File: config.mk
export PLATFORM = ihp-sg13g2
export DESIGN_NAME = prime_scan_ctrl_flat
export DESIGN_NICKNAME = d
export VERILOG_FILES = /design/src/rtl/prime_pkg.sv /design/src/rtl/prime_scan_ctrl_if.sv /design/src/rtl/prime_trial_step.sv /design/src/rtl/prime_scan_ctrl.sv /design/src/flat_wrapper.sv
export SDC_FILE = /design/constraint.sdc
export NUM_CORES = 1
export LEC_CHECK = 0
export BUFFER_PORTS_ARGS = -buffer_cell sg13g2_buf_4
export CORE_ASPECT_RATIO = 2
export CORE_UTILIZATION = 31
export DETAILED_ROUTE_END_ITERATION = 10
export PLACE_DENSITY_LB_ADDON = 0.3
export SLEW_MARGIN = 20
export SYNTH_ARGS = -nofsm -noshare
export SYNTH_HDL_FRONTEND = slang
export SYNTH_SLANG_ARGS = --single-unit
File: constraint.sdc
create_clock -name clock -period 5.3 [get_ports clock]
set_clock_uncertainty 0.15 [all_clocks]
set_input_delay 0.265 -clock clock [delete_from_list [all_inputs] [get_ports clock]]
set_output_delay 0.265 -clock clock [all_outputs]
set_load 0.01 [all_outputs]
File: src/rtl/prime_pkg.sv
// rtl/prime_pkg.sv - shared types and constants for the prime range scanner
//
// Contents:
//   DEFAULT_WIDTH  default operand width
//   FIRST_DIVISOR  first trial divisor applied to every candidate
//   state_t        controller state encoding
package prime_pkg;

   localparam int DEFAULT_WIDTH = 8;
   localparam int FIRST_DIVISOR = 2;

   typedef enum logic [2:0] {
      ST_IDLE,
      ST_LOAD,
      ST_TEST,
      ST_EMIT,
      ST_NEXT,
      ST_DONE
   } state_t;

endpackage

File: src/rtl/prime_scan_ctrl_if.sv
// rtl/prime_scan_ctrl_if.sv - command, status and result stream bundle of the prime scanner
//
// Signals:
//   start, range_lo, range_hi  scan request (master -> slave)
//   busy, done, prime_count    scan status (slave -> master)
//   out_valid, out_number      prime result stream (slave -> master)
//   out_ready                  result back-pressure (master -> slave)
// Modports: master = requester/consumer, slave = scan controller.
interface prime_scan_ctrl_if #(
   parameter int WIDTH = prime_pkg::DEFAULT_WIDTH
);

   logic             start;
   logic [WIDTH-1:0] range_lo;
   logic [WIDTH-1:0] range_hi;
   logic             busy;
   logic             out_valid;
   logic             out_ready;
   logic [WIDTH-1:0] out_number;
   logic             done;
   logic [WIDTH-1:0] prime_count;

   modport master (
      output start, range_lo, range_hi, out_ready,
      input  busy, out_valid, out_number, done, prime_count
   );

   modport slave (
      input  start, range_lo, range_hi, out_ready,
      output busy, out_valid, out_number, done, prime_count
   );

endinterface

File: src/rtl/prime_trial_step.sv
// rtl/prime_trial_step.sv - one trial-division step on candidate n with divisor d
//
// Ports:
//   n_i             candidate (WIDTH bits)
//   d_i             current divisor (WIDTH+1 bits, always >= 2)
//   is_composite_o  n < 2, or d divides n before d*d exceeds n
//   is_prime_o      n >= 2 and d*d > n (no smaller divisor was found)
// Neither output set means: try the next divisor.
module prime_trial_step #(
   parameter int WIDTH = prime_pkg::DEFAULT_WIDTH
) (
   input  logic [WIDTH-1:0] n_i,
   input  logic [WIDTH:0]   d_i,
   output logic             is_composite_o,
   output logic             is_prime_o
);

   logic [2*WIDTH-1:0] d_ext;
   logic [2*WIDTH-1:0] d_sq;
   logic [2*WIDTH-1:0] n_ext;
   logic [WIDTH:0]     rem;
   logic               below_two;
   logic               sq_exceeds;

   // Square at double width so a large divisor can never wrap into a false "d*d <= n".
   assign d_ext      = {{(WIDTH-1){1'b0}}, d_i};
   assign d_sq       = d_ext * d_ext;
   assign n_ext      = {{WIDTH{1'b0}}, n_i};
   assign rem        = {1'b0, n_i} % d_i;
   assign below_two  = (n_i < WIDTH'(2));
   assign sq_exceeds = (d_sq > n_ext);

   // Priority: n < 2, then d*d > n, then divisibility.
   assign is_composite_o = below_two || (!sq_exceeds && (rem == '0));
   assign is_prime_o     = !below_two && sq_exceeds;

endmodule

File: src/rtl/prime_scan_ctrl.sv
// rtl/prime_scan_ctrl.sv - sweeps [range_lo, range_hi] and streams every prime found
//
// Ports:
//   clock   rising-edge clock
//   reset   asynchronous, active-high reset
//   bus     prime_scan_ctrl_if.slave: start/range_lo/range_hi request, busy/done
//           status, out_valid/out_ready/out_number result stream, prime_count
// Build option: PRIME_SCAN_COUNT_EN builds a saturating prime counter behind
// prime_count; without it prime_count is tied to zero.
module prime_scan_ctrl
   import prime_pkg::*;
#(
   parameter int WIDTH = DEFAULT_WIDTH
) (
   input  logic              clock,
   input  logic              reset,
   prime_scan_ctrl_if.slave  bus
);

   state_t           state_q, state_d;
   logic [WIDTH-1:0] lo_q, lo_d;
   logic [WIDTH-1:0] hi_q, hi_d;
   logic [WIDTH-1:0] n_q, n_d;
   logic [WIDTH:0]   d_q, d_d;
   logic             is_composite;
   logic             is_prime;

`ifdef PRIME_SCAN_COUNT_EN
   logic [WIDTH-1:0] count_q, count_d;
`endif

   prime_trial_step #(.WIDTH(WIDTH)) u_step (
      .n_i            (n_q),
      .d_i            (d_q),
      .is_composite_o (is_composite),
      .is_prime_o     (is_prime)
   );

   always_ff @(posedge clock or posedge reset) begin
      if (reset) begin
         state_q <= ST_IDLE;
         lo_q    <= '0;
         hi_q    <= '0;
         n_q     <= '0;
         d_q     <= (WIDTH+1)'(FIRST_DIVISOR);
`ifdef PRIME_SCAN_COUNT_EN
         count_q <= '0;
`endif
      end else begin
         state_q <= state_d;
         lo_q    <= lo_d;
         hi_q    <= hi_d;
         n_q     <= n_d;
         d_q     <= d_d;
`ifdef PRIME_SCAN_COUNT_EN
         count_q <= count_d;
`endif
      end
   end

   always_comb begin
      state_d = state_q;
      lo_d    = lo_q;
      hi_d    = hi_q;
      n_d     = n_q;
      d_d     = d_q;
`ifdef PRIME_SCAN_COUNT_EN
      count_d = count_q;
`endif
      unique case (state_q)
         ST_IDLE: begin
            if (bus.start) begin
               lo_d    = bus.range_lo;
               hi_d    = bus.range_hi;
`ifdef PRIME_SCAN_COUNT_EN
               count_d = '0;
`endif
               state_d = ST_LOAD;
            end
         end
         ST_LOAD: begin
            if (lo_q > hi_q) begin
               state_d = ST_DONE;
            end else begin
               n_d     = lo_q;
               d_d     = (WIDTH+1)'(FIRST_DIVISOR);
               state_d = ST_TEST;
            end
         end
         ST_TEST: begin
            if (is_composite) begin
               state_d = ST_NEXT;
            end else if (is_prime) begin
               state_d = ST_EMIT;
            end else begin
               d_d = d_q + (WIDTH+1)'(1);
            end
         end
         ST_EMIT: begin
            if (bus.out_ready) begin
`ifdef PRIME_SCAN_COUNT_EN
               if (count_q != '1) begin
                  count_d = count_q + WIDTH'(1);
               end
`endif
               state_d = ST_NEXT;
            end
         end
         ST_NEXT: begin
            // Compare before incrementing so hi = all-ones ends the scan instead of wrapping.
            if (n_q == hi_q) begin
               state_d = ST_DONE;
            end else begin
               n_d     = n_q + WIDTH'(1);
               d_d     = (WIDTH+1)'(FIRST_DIVISOR);
               state_d = ST_TEST;
            end
         end
         ST_DONE: begin
            state_d = ST_IDLE;
         end
         default: begin
            state_d = ST_IDLE;
         end
      endcase
   end

   // All outputs decode from registered state only; out_valid never looks at out_ready.
   assign bus.busy       = (state_q != ST_IDLE);
   assign bus.out_valid  = (state_q == ST_EMIT);
   assign bus.out_number = (state_q == ST_EMIT) ? n_q : '0;
   assign bus.done       = (state_q == ST_DONE);

`ifdef PRIME_SCAN_COUNT_EN
   assign bus.prime_count = count_q;
`else
   assign bus.prime_count = '0;
`endif

endmodule
File: src/flat_wrapper.sv
// flat-port wrapper written by rule: the top's interface ports become plain ports
module prime_scan_ctrl_flat import prime_pkg::*;
#(
   parameter int WIDTH = DEFAULT_WIDTH
)
  (clock, reset, bus_start, bus_range_lo, bus_range_hi, bus_out_ready, bus_busy, bus_out_valid, bus_out_number, bus_done, bus_prime_count);
  prime_scan_ctrl_if #(.WIDTH(WIDTH)) bus_i ();
  input  logic clock;
  input  logic reset;
  input wire logic [$bits(bus_i.start)-1:0] bus_start;
  input wire logic [$bits(bus_i.range_lo)-1:0] bus_range_lo;
  input wire logic [$bits(bus_i.range_hi)-1:0] bus_range_hi;
  input wire logic [$bits(bus_i.out_ready)-1:0] bus_out_ready;
  output wire logic [$bits(bus_i.busy)-1:0] bus_busy;
  output wire logic [$bits(bus_i.out_valid)-1:0] bus_out_valid;
  output wire logic [$bits(bus_i.out_number)-1:0] bus_out_number;
  output wire logic [$bits(bus_i.done)-1:0] bus_done;
  output wire logic [$bits(bus_i.prime_count)-1:0] bus_prime_count;
  assign bus_i.start = bus_start;
  assign bus_i.range_lo = bus_range_lo;
  assign bus_i.range_hi = bus_range_hi;
  assign bus_i.out_ready = bus_out_ready;
  assign bus_busy = bus_i.busy;
  assign bus_out_valid = bus_i.out_valid;
  assign bus_out_number = bus_i.out_number;
  assign bus_done = bus_i.done;
  assign bus_prime_count = bus_i.prime_count;
  prime_scan_ctrl #(.WIDTH(WIDTH)) u_core (.clock(clock), .reset(reset), .bus(bus_i));
endmodule
==> run summary <==
F_max: 199 MHz
Synth top area share: 14.6%
Clock period minus worst slack: 5.02 ns
Die Y: 315 um
Most instantiated library cell after synthesis: nand2_1
CP bufs+invs: 6
Data arrival, critical path: 4.92 ns
Root Driver: buf_8
WL Metal4: 5.98 mm
Die area: 0.0550 mm^2
Crit path max-delay cell type: or4_2
Core area: 0.0384 mm^2
Detailed Route Iter0 Violations: 745
# fillers: 2707
Cell Area, Synth: 0.0121 mm^2
# Taps: 0
Synthesized area per cell: 11.2 um^2
Worst Path Required: 5.20 ns
Most common flop cell mapped by yosys: dfrbpq_1
Metal3 wire length: 10.9 mm
Yosys cell types: 36
Residual DRC: 0
CTS tree: built
Starting Density: 31.5%
Initial antenna violation count: 0
# hold bufs at CTS: 0
Max-fanout violation count: 0
GP Congestion: 0.587
Fin crit share: 94.7%
First-pass GRT wire length: 53.6 mm
Clock sink count: 36
Most used cell, CP: buf_1
Sequential element share of the synthesized area: 14.6%
CP max stage delay: 0.34 ns
Vias: 8493
H-tree depth: 3
Metal2 Routed Length: 18.7 mm
Rel. slew slack: 83.4%
Vias in the first global route: 7563
Longest Clk Path Bufs: 2
Max FO, Critical Path: 7
PortBufs: 30
Avg WL per Cell: 30.0 um
Synth warnings: 1
Setup crit start kind: register
Fin nets: 1203
Min-Delay Path Class: primary input to register
Tot GR Track Use: 8.62%
Vias per inst: 7.17
Worst setup path class: register to register
Worst Tran Pin Value: 0.417 ns
Antenna Nets Post-Route: 0
Ranking of synthesized cells by area: dfrbpq_1 (15%), o21ai_1 (7.6%), nand2_1 (7.1%), a21oi_1 (5.9%), nor2_1 (5.8%)
Area delta synth->final: 8.46%
Final Hold Violating Endpoints: 0
Mapped Cells: 1084
Layout cell share with drive strength beyond 1: 7.00%
Top Family by Delay on Critical Path: simple AND/OR/NAND/NOR gates
FP Rows: 73
Post-synth top area cell: dfrbpq_1
Num ports: 39
Worst-Skew Late Latency: 0.17 ns
Slew Limit Fails: 0
Final wirelength: 35.6 mm
Setup violators final: 0
Max-cap viol count: 0
Clock buffers created by TritonCTS: 9
Post-synth top cells: nand2_1 (119), o21ai_1 (102), nor2_1 (97)
Antenna Cells: 0
Dpl cell area: 0.0127 mm^2
Clock transition at path regs: 0.03 ns
Final instance area: 0.0131 mm^2
Grt total ovfl: 0
CP Capture Type: register
Number of synthesized register bits: 36
Largest net degree at the start of global routing: 9
Final HPWL DP: 30.3 mm
DRT Pass-1 Iters: 5
Die X: 175 um
Status: complete, no violations
metal layers:
| layer | vias up | share of wire (%) | track usage (%) |
|---|---|---|---|
| Metal5 | - | 0.0028 | 0 |
| Metal4 | 2 | 17 | 2.98 |
| Metal3 | 560 | 31 | 8.76 |
| Metal2 | 3860 | 53 | 25.2 |
| Metal1 | 4071 | - | - |
path summary, 6_finish.rpt:
kind,slack [ns],from,depth (start not counted),endpoint
min in group asynchronous,0.20,reset,2,u_core.state_q[0]
min reg2reg,0.19,u_core.lo_q[7],1,u_core.lo_q[7]
max,0.28,u_core.d_q[8],30,u_core.d_q[1]
min,0.14,bus_range_hi[3],2,u_core.hi_q[3]
max in group asynchronous,4.04,reset,5,u_core.hi_q[2]
max reg2reg,0.28,u_core.d_q[8],30,u_core.d_q[1]
kinds of logic after synthesis:
group | synth area share (%)
AO/OA/AOI/OAI | 26.2
XOR/XNOR | 7.55
buffers and inverters | 9.80
flip-flops | 14.6
multiplexers | 4.49
other | 0.0599
AND/OR/NAND/NOR | 37.4
registers in the layout, summed over array words and instances, names as in the netlist:
signal,count
u_core.d_q,9
u_core.hi_q,8
u_core.lo_q,8
u_core.n_q,8
u_core.state_q,3
through the flow:
stage | setup slack, ns | utilization, % | cells | setup TNS (ns) | hold slack, ns
finish | 0.279 | 34.2 | 1185 | 0 | 0.135
global route | -0.000543 | 34.2 | 1185 | -0.000543 | 0.117
detailed placement | 0.130 | 33.1 | 1153 | 0 | 0.181
CTS | 0.107 | 33.7 | 1166 | 0 | 0.122
floorplan | 0.777 | - | 1091 | 0 | 0.160
global placement | 0.143 | 33.1 | 1153 | 0 | 0.175
layout by cell type (no fill, tap or decap), types with 17 or more instances in the layout:
cell / n
a21o_1: 29
a21oi_1: 78
a221oi_1: 39
a22oi_1: 42
and2_1: 23
buf_1: 154
buf_4: 32
dfrbpq_1: 35
inv_1: 37
mux2_1: 30
nand2_1: 118
nand2b_1: 31
nand3_1: 52
nand4_1: 30
nor2_1: 96
nor2b_1: 17
nor3_1: 41
o21ai_1: 102
xnor2_1: 42
xor2_1: 21
area by class of cell:
cell class	instances	area, um^2	share of cell area [%]
Timing Repair Buffer	199	1700	12.9
Clock inverter	4	21.8	0.166
Clock buffer	9	212	1.62
Sequential cell	36	1770	13.4
Multi-Input combinational cell	895	9190	70.0
Tie cell	8	58.1	0.442
Inverter	34	187	1.42
what timing repair did:
item                                    4_1_cts  5_1_grt
endpoints found under the setup margin        0       11
resized for setup                             0       16
setup buffers                                 0       20
worst register-to-register path, delay by kind of cell, from the launching register on:
family                 cells  stage delay [ns]
AO/OA/AOI/OAI             10             1.64
XOR/XNOR                   1             0.17
buffers and inverters      6             0.76
flip-flops                 1             0.21
multiplexers               1             0.15
AND/OR/NAND/NOR           12             1.82
Power is not shown: default switching activity piles up to over one toggle a cycle in this logic, so the estimate is an artifact.
